==> src/rtl/alarm_pkg.sv <==
// Shared alarm timing definitions:
// interval codes, default table, FSM states.
package alarm_pkg;

  localparam logic [1:0] ARM_DELAY       = 2'd0;
  localparam logic [1:0] DRIVER_DELAY    = 2'd1;
  localparam logic [1:0] PASSENGER_DELAY = 2'd2;
  localparam logic [1:0] ALARM_ON        = 2'd3;

  localparam int unsigned T_ARM_DELAY       = 6;
  localparam int unsigned T_DRIVER_DELAY    = 8;
  localparam int unsigned T_PASSENGER_DELAY = 15;
  localparam int unsigned T_ALARM_ON        = 10;

  typedef enum logic [1:0] {
    IDLE  = 2'd0,
    COUNT = 2'd1,
    DONE  = 2'd2
  } state_e;

  function automatic int unsigned default_time(
    input logic [1:0] sel
  );
    int unsigned v;
    v = T_ARM_DELAY;
    unique case (sel)
      ARM_DELAY:       v = T_ARM_DELAY;
      DRIVER_DELAY:    v = T_DRIVER_DELAY;
      PASSENGER_DELAY: v = T_PASSENGER_DELAY;
      ALARM_ON:        v = T_ALARM_ON;
      default:         v = T_ARM_DELAY;
    endcase
    return v;
  endfunction

endpackage

==> src/rtl/alarm_timer_if.sv <==
// FSM <-> alarm timer bundle:
// start/reprogram requests and timer status.
interface alarm_timer_if #(
  parameter int WIDTH = 4
);
  logic             start_timer;
  logic [1:0]       interval;
  logic             reprogram;
  logic [1:0]       time_param_sel;
  logic [WIDTH-1:0] time_value;
  logic             expired;
  logic             busy;
  logic [WIDTH-1:0] seconds_left;
  logic             one_hz_enable;

  modport master (
    output start_timer, interval,
    output reprogram, time_param_sel, time_value,
    input  expired, busy, seconds_left, one_hz_enable
  );

  modport slave (
    input  start_timer, interval,
    input  reprogram, time_param_sel, time_value,
    output expired, busy, seconds_left, one_hz_enable
  );
endinterface

==> src/rtl/tick_divider.sv <==
// One-second divider: counts 0..CLK_HZ-1,
// terminal count marks the tick; clear restarts phase.
module tick_divider #(
  parameter int CLK_HZ = 27_000_000
) (
  input  logic clock,
  input  logic reset,
  input  logic clear,
  output logic tick
);
  localparam int W = (CLK_HZ > 1) ? $clog2(CLK_HZ) : 1;
  localparam logic [W-1:0] LAST = W'(CLK_HZ - 1);

  logic [W-1:0] cnt_q, cnt_d;

  assign tick = (cnt_q == LAST);

  // next count: wrap at terminal, zero on clear
  always_comb begin
    cnt_d = cnt_q + W'(1);
    if (clear || tick) cnt_d = '0;
  end

  // divider register
  always_ff @(posedge clock or negedge reset) begin
    if (!reset) cnt_q <= '0;
    else        cnt_q <= cnt_d;
  end
endmodule

==> src/rtl/alarm_timer.sv <==
// Alarm countdown: parameter table, countdown FSM
// and expiry pulse for the anti-theft FSM.
module alarm_timer
  import alarm_pkg::*;
#(
  parameter int CLK_HZ = 27_000_000,
  parameter int WIDTH  = 4
) (
  input  logic          clock,
  input  logic          reset,
  alarm_timer_if.slave  bus
);
  state_e           state_q, state_d;
  logic [WIDTH-1:0] sl_q, sl_d;
  logic             exp_q, exp_d;
  logic             hz_q, hz_d;
  logic [WIDTH-1:0] tbl_q [4];
  logic [WIDTH-1:0] tbl_d [4];
  logic [WIDTH-1:0] load;
  logic             tick;

  tick_divider #(.CLK_HZ(CLK_HZ)) u_div (
    .clock (clock),
    .reset (reset),
    .clear (bus.start_timer),
    .tick  (tick)
  );

  assign bus.expired       = exp_q;
  assign bus.busy          = (state_q == COUNT);
  assign bus.seconds_left  = sl_q;
  assign bus.one_hz_enable = hz_q;

  // table write; a start in the same cycle sees the old entry
  always_comb begin
    tbl_d = tbl_q;
    if (bus.reprogram) tbl_d[bus.time_param_sel] = bus.time_value;
  end

  // countdown FSM next state and expiry pulse
  always_comb begin
    state_d = state_q;
    sl_d    = sl_q;
    exp_d   = 1'b0;
    load    = tbl_q[bus.interval];
    hz_d    = tick && !bus.start_timer;
    if (bus.start_timer) begin
      sl_d    = load;
      state_d = (load == '0) ? DONE : COUNT;
    end else begin
      unique case (state_q)
        IDLE: ;
        COUNT: begin
          if (tick) begin
            if (sl_q == WIDTH'(1)) begin
              sl_d    = '0;
              state_d = DONE;
              exp_d   = 1'b1;
            end else begin
              sl_d = sl_q - WIDTH'(1);
            end
          end
        end
        DONE: begin
          // zero-length loads reach here without a pulse yet
          exp_d   = !exp_q;
          state_d = IDLE;
        end
        default: state_d = IDLE;
      endcase
    end
  end

  // state, countdown and table registers
  always_ff @(posedge clock or negedge reset) begin
    if (!reset) begin
      state_q <= IDLE;
      sl_q    <= '0;
      exp_q   <= 1'b0;
      hz_q    <= 1'b0;
      for (int i = 0; i < 4; i++)
        tbl_q[i] <= WIDTH'(default_time(2'(i)));
    end else begin
      state_q <= state_d;
      sl_q    <= sl_d;
      exp_q   <= exp_d;
      hz_q    <= hz_d;
      tbl_q   <= tbl_d;
    end
  end
endmodule
==> src/flat_wrapper.sv <==
// flat-port wrapper written by rule: the top's interface ports become plain ports
module alarm_timer_flat import alarm_pkg::*;
#(
  parameter int CLK_HZ = 27_000_000,
  parameter int WIDTH  = 4
)
  (clock, reset, bus_start_timer, bus_interval, bus_reprogram, bus_time_param_sel, bus_time_value, bus_expired, bus_busy, bus_seconds_left, bus_one_hz_enable);
  alarm_timer_if #(.WIDTH(WIDTH)) bus_i ();
  input  logic clock;
  input  logic reset;
  input wire logic [$bits(bus_i.start_timer)-1:0] bus_start_timer;
  input wire logic [$bits(bus_i.interval)-1:0] bus_interval;
  input wire logic [$bits(bus_i.reprogram)-1:0] bus_reprogram;
  input wire logic [$bits(bus_i.time_param_sel)-1:0] bus_time_param_sel;
  input wire logic [$bits(bus_i.time_value)-1:0] bus_time_value;
  output wire logic [$bits(bus_i.expired)-1:0] bus_expired;
  output wire logic [$bits(bus_i.busy)-1:0] bus_busy;
  output wire logic [$bits(bus_i.seconds_left)-1:0] bus_seconds_left;
  output wire logic [$bits(bus_i.one_hz_enable)-1:0] bus_one_hz_enable;
  assign bus_i.start_timer = bus_start_timer;
  assign bus_i.interval = bus_interval;
  assign bus_i.reprogram = bus_reprogram;
  assign bus_i.time_param_sel = bus_time_param_sel;
  assign bus_i.time_value = bus_time_value;
  assign bus_expired = bus_i.expired;
  assign bus_busy = bus_i.busy;
  assign bus_seconds_left = bus_i.seconds_left;
  assign bus_one_hz_enable = bus_i.one_hz_enable;
  alarm_timer #(.CLK_HZ(CLK_HZ), .WIDTH(WIDTH)) u_core (.clock(clock), .reset(reset), .bus(bus_i));
endmodule
==> config.mk <==
export PLATFORM = ihp-sg13g2
export DESIGN_NAME = alarm_timer_flat
export DESIGN_NICKNAME = d
export VERILOG_FILES = /design/src/rtl/alarm_pkg.sv /design/src/rtl/alarm_timer_if.sv /design/src/rtl/tick_divider.sv /design/src/rtl/alarm_timer.sv /design/src/flat_wrapper.sv
export SDC_FILE = /design/constraint.sdc
export NUM_CORES = 1
export LEC_CHECK = 0
export CORE_UTILIZATION = 24
export CTS_CLUSTER_SIZE = 4
export DETAILED_ROUTE_END_ITERATION = 7
export DONT_BUFFER_PORTS = 1
export PLACE_DENSITY_LB_ADDON = 0.3
export SLEW_MARGIN = 25
export SYNTH_ARGS = -nofsm -noshare
export SYNTH_HDL_FRONTEND = slang
export SYNTH_SLANG_ARGS = --single-unit
==> constraint.sdc <==
create_clock -name clock -period 1.3 [get_ports clock]
set_input_delay 0.13 -clock clock [delete_from_list [all_inputs] [get_ports clock]]
set_output_delay 0.13 -clock clock [all_outputs]
set_load 0.02 [all_outputs]
Word level (Yosys, flattened, before mapping)
Cells that the tools add are included.
Operators by class
  eq/ne operators: 7
  multiplexer cells: 20
  order comparisons: 3
  bitwise operators: 2
  add/sub/neg operators: 2
  reduce and logical (&&, ||, !) cells: 11
Operators with widths (count)
  two-way mux 4 bit: 7
  adder 25 x 1 -> 25 bit, second input constant: 1
  equality test 25 bit, second input constant: 1
  two-way mux 25 bit: 1
  bitwise mux 16 bit: 1
  binary-select mux 4 bit (select 2 bit): 1
  demux 4 bit (select 2 bit): 1
  two-way mux 2 bit: 4
  >= comparator 3 bit, second input constant: 2
  != test 3 x 2 -> 1 bit, second input constant: 2
  inverter 2 -> 3 bit: 2
  equality test 4 x 1 -> 1 bit, second input constant: 1
  zero test 4 bit: 1
  case mux 2 bit (2 select lines): 1
  nonzero test 2 bit: 2
  subtractor 4 x 1 -> 4 bit, second input constant: 1
  less-than comparator 3 x 1 -> 1 bit, second input constant: 1
  two-way mux 1 bit: 3
  AND reduction 3 bit: 1
  equality test 2 x 1 -> 1 bit, second input constant: 1
  equality test 2 bit, second input constant: 1
  logical AND 1 bit: 2
  zero test 1 bit: 2
  zero test 2 bit: 1
  other kinds (4): 4
Word-level totals
  logic and storage cells: 54
  input bits: 12
  register bits after elaboration: 49

Longest topological paths before layout
Gate-level depths: netlist (run 1).
  word-level depth: 7
  mapped depth: 7

Modules after synthesis
From an unflattened synthesis (run 1), not the netlist that was laid out.
Second synthesis, totals
  cell total of the unflattened synthesis: 252
  area total of the unflattened synthesis: 4626.7 sq um
Modules (own cells, without submodules)
  tick_divider: times used 1, cells an instance 143, sequential area each 1224.7 sq um, area an instance 2551.0 sq um
  alarm_timer: times used 1, cells an instance 109, sequential area each 1175.7 sq um, area an instance 2075.7 sq um

Worst setup path after synthesis (run 1)
Ideal clock, no wire load.
  path kind: register to register
  start point: register u_core.u_div.cnt_q[1]
  end point: register u_core.sl_q[3] (netlist: u_core.bus.seconds_left[3])
  path buffers: 2
  data required time: 1180 ps
  library setup time: 120 ps
  setup slack: 142 ps
  stages on the path, launching flop included: 8
  arrival: 1038 ps
  cell sequence: dfrbpq_1 and4_1 buf_4 and3_2 nand4_1 buf_4 or4_1 nand3_1
Between the ends
  cells in the longest elaborated chain, start to end: 3
RTL lines
  start, declared: RTL line tick_divider.sv:14  | logic [W-1:0] cnt_q, cnt_d;
  start signal, assigned: RTL line tick_divider.sv:27  | else cnt_q <= cnt_d;
  equality test 25 bit: RTL line tick_divider.sv:16  | assign tick = (cnt_q == LAST);
  nonzero test 2 bit (no line)
  AND reduction 2 bit (no line)
  end signal, assigned: RTL line alarm_timer.sv:85  | sl_q <= sl_d;
  end, declared: RTL line alarm_timer.sv:14  | logic [WIDTH-1:0] sl_q, sl_d;
No other way between the ends.
A chain may end at the register's enable or synchronous reset.

Worst setup path in the final report (run 1)
Same ends and word-level chain as after synthesis.

==> flow_summary.toml, run 1 <==
[status]
status = "complete, but fails checks"
violations = "hold timing, fanout limit"

[critical_path]
cp.required_ns = 1.42
startpoint_type = "flop"
r2r_slack_ns = 0.1
cp_data_arrival_time_ns = 1.32
crit_type = "flop to flop"
crit_chain = "and4_1, and3_2, nand4_1, buf_2, or4_1, nand3_1"
cp-end-kind = "flop"
worstPathMaxFanout = 8
cp_slowest_stage_delay_ns = 0.22
crit_slowest_cell = "dfrbpq_1"

[place]
dpl-instance-area_sq_um = 4370
dpl.hpwl_mm = 4.72
io_buffer_count = 0
place_congestion = 0.471

[timing]
rsz0062_at_grt = "false"
slew_violations = 0
holdWs_ns = -0.000901
hold_viol_final = 1
drv_fanout = 1
tightest_slew_ns = 0.383
min_period_over_period_pct = 92.4
tns_ns = 0
slew_headroom_pct = 84.7
max_freq_ghz = 0.833
setup_viol = 0
skew_ns = 0.00700
fin_crit_ns = 1.20

[route]
wirelength_mm = 6.98
via_count = 1705
drtPass1Iterations = 4
wl_metal3_mm = 3.27
ant_nets = 0
post_drt_wl_per_cell_microns = 25.8
routed_via_density = 6.29
drt_iter0_markers = 64
drt-metal2-wl_mm = 3.66
wl_metal4_microns = 57
drc = 0

[clocking]
clkTransAtPathRegs_ns = 0.05
htree_levels = 3
cts_buffers = 9
cts_tree = "built"
clk_latency_ns = 0.23
cts-root-buf = "buf_4"
cts.sinks = 49
clockBufferDepth = 2

[layout]
drive_gt1_share_pct = 5.54
area_growth_pct = 10.3
fill_cells = 1208
diodes = 0
final_cell_area_sq_um = 4840
final_nets = 278

[floorplan]
dieArea_sq_um = 29000
core_region_area_sq_um = 17800
nWellTaps = 0
die_width_microns = 170
die_y_microns = 170
fp-row-count = 35
initial_core_util_pct = 24.6
ios = 19

[synth]
synth_area_leaders = "dfrbpq_1, nor2_1, xor2_1, mux4_1, nand2_1"
synth_cells = 233
ys.flop_type = "dfrbpq_1"
synth_cell_types = 30
synth_area_sq_um = 4390
yosysTopAreaCell = "dfrbpq_1"
synth_top_area_share_pct = 54.7
syn_avg_cell_area_sq_um = 18.8
synth-seq-area-share_pct = 54.7
synth_most_common_cell = "dfrbpq_1"
synthTopCellsByCount = "dfrbpq_1, nor2_1, nand2_1"
ys_ff_latch = 49
synth.net_count = 245
yosysWarnings = 1

[global_route]
antenna_found_initial = 0
grt_overflow = 0
first_global_vias = 1740
gr-usage-all-layers_pct = 3.35
grt_pass1_wl_mm = 10.9
grt_max_degree = 50

[min_path]
hold_class = "primary input to async pin"

[flow_run]
maxCapViolCount = 0

[power]
powerDensity_nw_per_um2 = 637
vdd_drop_max_uv = 6140
power.leakage_nw = 832
[flip-flops by register name (all words and copies together), names as in the netlist]
register / count
u_core.bus.one_hz_enable: 1
u_core.u_div.cnt_q: 25
u_core.tbl_q: 16
u_core.bus.seconds_left: 4
u_core.state_q: 2
u_core.bus.expired: 1
[final cells by class]
type | instances | area (sq um) | area share [%]
clock buffers | 9 | 131 | 2.70
clock inverters | 7 | 38.1 | 0.788
inverters | 12 | 65.3 | 1.35
multi-input cells | 162 | 1810 | 37.5
flip-flops and latches | 49 | 2400 | 49.6
repair buffers | 32 | 390 | 8.06
[report_power, final]
group / switching, W / internal (W) / total, W
logic: 0.0000947 / 0.000128 / 0.000223
clock network: 0.000336 / 0.000271 / 0.000608
registers: 0.0000713 / 0.00218 / 0.00225
total: 0.000502 / 0.00258 / 0.00308
[worst max-delay path, delay by kind of cell (launching register included)]
family / cells / cell delay [ns]
DFF: 1 / 0.22
buffers and inverters: 1 / 0.14
and+or+nand+nor: 5 / 0.74
[layout by cell type, fill, tap and decap left out]
master,instances
mux2_1,7
nor3_1,3
nand4_1,9
or4_1,1
dlygate4sd3_1,17
xor2_1,15
and3_2,1
inv_1,19
and2_1,3
or2_1,3
nand2b_2,1
nor2b_1,3
and4_2,1
mux4_1,4
nand3b_1,7
nor2_1,30
a21oi_1,3
and4_1,4
dfrbpq_1,49
nand3_1,11
a22oi_1,2
nand2_1,20
or3_1,3
nand2b_1,6
nor4_2,1
o21ai_1,10
buf_2,2
nor4_1,4
and3_1,1
buf_1,13
xnor2_1,9
buf_4,9
[per-stage QoR]
step / worst slack, ns / power, W / std cells / utilization [%]
4_1_cts: 0.0584 / 0.00308 / 262 / 26.2
2_1_floorplan: 0.142 / 0.00242 / 233 / -
3_5_place_dp: 0.0732 / 0.00246 / 238 / 24.5
3_3_place_gp: 0.0815 / 0.00246 / 238 / 24.5
6_report: 0.0991 / 0.00308 / 271 / 27.1
5_1_grt: 0.00302 / 0.00319 / 271 / 27.1
[worst paths after layout]
| check | startpoint | cells past startpoint | end |
|---|---|---|---|
| max | u_core.u_div.cnt_q[1] | 6 | u_core.bus.seconds_left[3] |
| min | reset | 0 | u_core.u_div.cnt_q[5] |
| max reg2reg | u_core.u_div.cnt_q[1] | 6 | u_core.bus.seconds_left[3] |
| min reg2reg | u_core.tbl_q[6] | 2 | u_core.tbl_q[6] |
| max in group asynchronous | reset | 1 | u_core.u_div.cnt_q[22] |
| min in group clock | bus_time_value[0] | 1 | u_core.tbl_q[8] |
[kinds of logic after synthesis]
family	count (synthesis)	share of synthesized area, %
flops	49	54.7
xor+xnor	24	7.94
simple gates	112	23.5
compound gates	15	3.18
mux	11	6.37
buf+inv	22	4.26
[per-layer routing]
layer	GRT usage (%)	part of all wire (%)	vias to the layer above
Metal1	-	-	909
Metal4	0	0.82	0
Metal5	0	0	-
Metal3	5.57	47	18
Metal2	8.08	52	778
[what timing repair did]
action / CTS / global route
hold buffers: 8 / 9
setup buffers: 0 / 0
resized for setup: 0 / 4
hold endpoints to repair: 16 / 14
setup endpoints to repair: 0 / 12
(Power assumes the default switching activity.)
==> run 2, diff against run 1 <==
--- a/config.mk
+++ b/config.mk
@@ -13,4 +13,5 @@
 export SLEW_MARGIN = 25
 export SYNTH_ARGS = -nofsm -noshare
 export SYNTH_HDL_FRONTEND = slang
+export SYNTH_HIERARCHICAL = 1
 export SYNTH_SLANG_ARGS = --single-unit
==> flow_summary.toml, run 2 <==
[layout]
regMostFlops = "u_core/u_div/cnt_q"
area_growth_pct = 17.3
final_nets = 329
fill_cells = 1273
final_common_cell = "dfrbpq_1"
drive_gt1_share_pct = 13.0
final_cell_mix = "dfrbpq_1, buf_1, o21ai_1"
diodes = 0
largest_register_ffs = 25

[critical_path]
cp_slowest_stage_delay_ns = 0.22
crit_family = "simple AND/OR/NAND/NOR gates"
cp.required_ns = 1.43
startpoint_type = "flop"
crit_type = "flop to flop"
timing.rr.start = "u_core/u_div/cnt_q[2]"
crit_chain = "and4_1, nand3_1, nor4_2, nand3b_1, buf_4, o21ai_1, nor2b_1, o21ai_1"
crit_cells = 8
critPathCapture = "u_core/bus.seconds_left[1]"
crit_slowest_cell = "nor4_2"
cp-end-kind = "flop"
crit_top_cell = "o21ai_1"
cp_data_arrival_time_ns = 1.45
crit_start = "u_core/u_div/cnt_q[2]"
r2r-end = "u_core/bus.seconds_left[1]"
rr_worst_depth = 8
worstPathMaxFanout = 4
r2r_slack_ns = -0.02
crit_buf_inv = 1

[synth]
synth_area_sq_um = 4630
synth.net_count = 264
synth_most_common_cell = "dfrbpq_1"
synthTopCellsByCount = "dfrbpq_1, o21ai_1, nand2_1"
synth-seq-area-share_pct = 51.9
ys_ff_latch = 49
synth_area_leaders = "dfrbpq_1, o21ai_1, nor3_1, xnor2_1, mux4_1"
synth_cell_types = 32
synth_top_area_share_pct = 51.9
yosysTopAreaCell = "dfrbpq_1"
syn_avg_cell_area_sq_um = 18.4
ys.flop_type = "dfrbpq_1"
yosysWarnings = 5
synth_cells = 252

[global_route]
first_global_vias = 2129
grt_max_degree = 42
antenna_found_initial = 0
grt_overflow = 0
grt_pass1_wl_mm = 13.3
gr-usage-all-layers_pct = 3.86

[floorplan]
ios = 19
nWellTaps = 0
dieArea_sq_um = 30200
die_y_microns = 174
initial_core_util_pct = 24.6
core_region_area_sq_um = 18800
fp-row-count = 36
die_width_microns = 174

[clocking]
cts.sinks = 49
cts-root-buf = "buf_4"
htree_levels = 3
clk_latency_ns = 0.24
cts_tree = "built"
cts_buffers = 9
clkTransAtPathRegs_ns = 0.05
clockBufferDepth = 2

[timing]
slew_violations = 0
holdWs_ns = -0.0482
slew_headroom_pct = 82.2
hold_viol_final = 29
rsz0062_at_grt = "true"
min_period_over_period_pct = 102
finalWorstSetupSlack_ns = -0.0220
fin_crit_ns = 1.32
max_freq_ghz = 0.756
setup_viol = 5
tns_ns = -0.0656
drv_fanout = 3
skew_ns = 0.00388
tightest_slew_ns = 0.447

[status]
status = "complete, but fails checks"
violations = "hold timing, fanout limit, setup timing"

[power]
power.leakage_nw = 856
p_seq_share_pct = 73.1
pwr-share-comb_pct = 6.5
p_int_w = 0.00255
p_switching_w = 0.000510
switching_share_pct = 16.7
clkPwrFrac_pct = 20.5
powerDensity_nw_per_um2 = 563
vdd_drop_max_uv = 6300

[place]
io_buffer_count = 0
place_congestion = 0.495
dpl.hpwl_mm = 5.74

[min_path]
hold_class = "primary input to flop"

[route]
drt_iter0_markers = 106
drtPass1Iterations = 4
routed_via_density = 6.35
ant_nets = 0
wirelength_mm = 8.51
post_drt_wl_per_cell_microns = 26.4
drc = 0
via_count = 2046

[flow_run]
maxCapViolCount = 0
-- run 2: cell families (layout without fill, tap and decap cells) --
| kind of cell | after synthesis | in the layout | synth area share [%] |
|---|---|---|---|
| buffers and inverters | 31 | 101 | 4.94 |
| AO/OA/AOI/OAI | 37 | 37 | 8.51 |
| AND/OR/NAND/NOR | 108 | 108 | 23.7 |
| multiplexers | 10 | 10 | 5.65 |
| flip-flops | 49 | 49 | 51.9 |
| XOR/XNOR | 17 | 17 | 5.33 |
-- run 2: per-layer routing --
layer	share of wire [%]	up-vias	track usage [%]	wire [microns]
Metal3	47	10	6.34	3980
Metal1	-	1093	-	-
Metal2	53	943	9.42	4490
Metal5	0	-	0	0
Metal4	0.56	0	0.0149	48
-- run 2: cell type report --
cell class,count,area [sq um],share of cell area (%)
sequential,49,2400,44.3
multi-input combinational,172,2060,37.9
timing repair buffer,67,702,12.9
clock buffer,9,131,2.41
inverter,18,98.0,1.80
clock inverter,7,38.1,0.702
-- run 2: stage by stage --
stage,cells,util (%),power [W],area [sq um],setup slack [ns]
detailed placement,284,26.0,0.00242,4890,-0.161
CTS,314,28.0,0.00306,5260,-0.0412
global placement,283,25.9,0.00242,4880,-0.0457
floorplan,252,-,0.00239,4660,-0.285
global route,322,28.9,0.00317,5430,-0.120
finish,322,28.9,0.00306,5430,-0.0220
-- run 2: worst min-delay path by stage --
| stage | start | end | slack, ns | cells after the start |
|---|---|---|---|---|
| final | bus_start_timer | u_core/bus.one_hz_enable | -0.05 | 1 |
| after global routing | bus_start_timer | u_core/bus.expired | -0.07 | 1 |
| after CTS | bus_start_timer | u_core/bus.expired | -0.06 | 1 |
| after detailed placement | bus_start_timer | u_core/bus.expired | 0.21 | 1 |
| after global placement | bus_start_timer | u_core/bus.expired | 0.20 | 1 |
| after floorplan | bus_time_value[3] | u_core/tbl_q[11] | 0.21 | 1 |
-- run 2: what timing repair did --
item	4_1_cts	5_1_grt
setup buffers	6	6
endpoints found under the hold margin	45	46
gates resized for setup	6	14
endpoints found under the setup margin	16	32
pin swaps	6	12
hold buffers	8	5
-- run 2: power groups by stage --
stage / logic [W] / clock network, W / registers (W)
global placement: 0.000155 / 0 / 0.00226
global route: 0.000225 / 0.000704 / 0.00224
detailed placement: 0.000157 / 0 / 0.00227
CTS: 0.000174 / 0.000653 / 0.00224
finish: 0.000198 / 0.000625 / 0.00223
floorplan: 0.000142 / 0 / 0.00225
==> run 3, diff against run 2 <==
--- a/config.mk
+++ b/config.mk
@@ -9,7 +9,7 @@
 export CTS_CLUSTER_SIZE = 4
 export DETAILED_ROUTE_END_ITERATION = 7
 export DONT_BUFFER_PORTS = 1
-export PLACE_DENSITY_LB_ADDON = 0.3
+export SETUP_SLACK_MARGIN = 0.5
 export SLEW_MARGIN = 25
 export SYNTH_ARGS = -nofsm -noshare
 export SYNTH_HDL_FRONTEND = slang
==> flow_summary.toml, run 3 (synthesis results as in run 2) <==
[status]
status = "complete, but fails checks"
violations = "hold timing, setup timing"

[layout]
largest_register_ffs = 25
drive_gt1_share_pct = 17.9
fin_cells = 308
regMostFlops = "u_core/u_div/cnt_q"
final_cell_area_sq_um = 5410
fill_cells = 1254
final_nets = 315
ff_latch_area_sq_um = 2420
final_common_cell = "dfrbpq_1"
area_growth_pct = 17.0
diodes = 0
final_cell_mix = "dfrbpq_1, o21ai_1, inv_1, buf_1, nand2_1"
multi_input_area_sq_um = 2060

[route]
wl_metal4_microns = 229
routed_via_density = 6.84
drtPass1Iterations = 4
wl_metal3_mm = 3.74
drt_iter0_markers = 143
post_drt_wl_per_cell_microns = 27.6
drt-metal2-wl_mm = 4.55
drc = 0
wirelength_mm = 8.51
highest_layer = "Metal4"
via_count = 2106
ant_nets = 0

[power]
p_seq_share_pct = 73.5
p_switching_w = 0.000502
switching_share_pct = 16.4
vdd_drop_max_uv = 3170
power_w = 0.00305
clkPwrFrac_pct = 20.6
power.leakage_nw = 863
p_int_w = 0.00255
pwr-share-comb_pct = 5.9
powerDensity_nw_per_um2 = 564

[floorplan]
initial_core_util_pct = 24.6
die_width_microns = 174
nWellTaps = 0
core_region_area_sq_um = 18800
fp-row-count = 36
die_y_microns = 174
dieArea_sq_um = 30200
ios = 19

[clocking]
clk_latency_ns = 0.23
htree_levels = 3
cts.sinks = 49
cts_buffers = 9
clockBufferDepth = 2
clkTransAtPathRegs_ns = 0.05
cts_tree = "built"
cts-root-buf = "buf_4"

[timing]
hold_viol_final = 31
drv_fanout = 0
fin_crit_ns = 1.33
max_freq_ghz = 0.754
slew_headroom_pct = 83.4
tns_ns = -0.0466
min_period_over_period_pct = 102
holdWs_ns = -0.0507
finalWorstSetupSlack_ns = -0.0267
rsz0062_at_grt = "true"
slew_violations = 0
skew_ns = 0.00372
setup_viol = 2
tightest_slew_ns = 0.417

[place]
io_buffer_count = 0
dpl.hpwl_mm = 5.74
dpl-instance-area_sq_um = 4840
dp_slack_ns = -0.0293
place_congestion = 0.474
placed_cells = 277

[critical_path]
worstPathMaxFanout = 4
cp_slowest_stage_delay_ns = 0.20
crit_slowest_cell = "nor4_2"
cp.required_ns = 1.41
startpoint_type = "flop"
crit_family = "simple AND/OR/NAND/NOR gates"
crit_chain = "and2_1, nand4_1, nor4_2, nand3b_1, buf_4, nor3_2, xnor2_1, o21ai_1"
cp_data_arrival_time_ns = 1.43
crit_type = "flop to flop"
crit_buf_inv = 1
cp-end-kind = "flop"

[global_route]
gr-usage-all-layers_pct = 3.92
grt_pass1_wl_mm = 13.6
grt_max_degree = 50
grt_overflow = 0
first_global_vias = 2132
antenna_found_initial = 0

[min_path]
hold_class = "primary input to flop"

[flow_run]
maxCapViolCount = 0
==> run 3: cell types whose count changed in the layout (fill, tap and decap cells not counted), sizes merged <==
cell	change
buf	-6
dlygate4sd3	-8
==> run 3: worst register-to-register path, stage delays in order, from the launching register on <==
cell and delay, ns:
dfrbpq_1 0.19, and2_1 0.10, nand4_1 0.18, nor4_2 0.20
nand3b_1 0.15, buf_4 0.12, nor3_2 0.09, xnor2_1 0.09
o21ai_1 0.08
==> run 3: cell type report <==
cell class / count / area share (%)
clock inverters: 7 / 0.704
clock buffers: 9 / 2.41
multi-input cells: 172 / 38.0
flip-flops and latches: 49 / 44.7
repair buffers: 53 / 12.4
inverters: 18 / 1.81
==> run 3: timing repair <==
action | in CTS | in global routing
pin swaps | 26 | 18
hold endpoints to repair | 38 | 34
setup buffers | 9 | 1
resized for setup | 25 | 10
setup endpoints to repair | 34 | 34
hold buffers | 4 | 1
==> run 3: metal layers <==
layer	track usage, %	up-vias
Metal1	-	1067
Metal2	9.91	994
Metal3	6.19	45
Metal4	0	0
Metal5	0	-
==> run 3: path summary, 6_finish.rpt <==
kind | start | depth (start not counted) | slack, ns | endpoint
worst max-delay path | u_core/u_div/cnt_q[10] | 8 | -0.03 | u_core/bus.seconds_left[2]
worst min-delay path | bus_start_timer | 1 | -0.05 | u_core/u_div/cnt_q[5]
worst max register to register | u_core/u_div/cnt_q[10] | 8 | -0.03 | u_core/bus.seconds_left[2]
worst min register to register | u_core/tbl_q[4] | 2 | 0.29 | u_core/tbl_q[4]
max in group asynchronous | reset | 0 | 1.26 | u_core/tbl_q[14]
min in group asynchronous | reset | 0 | 0.01 | u_core/u_div/cnt_q[16]
==> run 3: per-stage QoR <==
step | util, % | hold slack (ns)
global placement | 25.7 | 0.208
finish | 28.8 | -0.0507
CTS | 28.4 | -0.0481
global route | 28.8 | -0.0616
floorplan | - | 0.211
detailed placement | 25.7 | 0.207
==> run 3: power by group through the flow <==
| stage | registers (W) | clock network (W) | logic (W) |
|---|---|---|---|
| finish | 0.00224 | 0.000628 | 0.000181 |
| global route | 0.00225 | 0.000716 | 0.000199 |
| CTS | 0.00224 | 0.000647 | 0.000171 |
| detailed placement | 0.00227 | 0 | 0.000159 |
| global placement | 0.00227 | 0 | 0.000154 |
| floorplan | 0.00225 | 0 | 0.000143 |
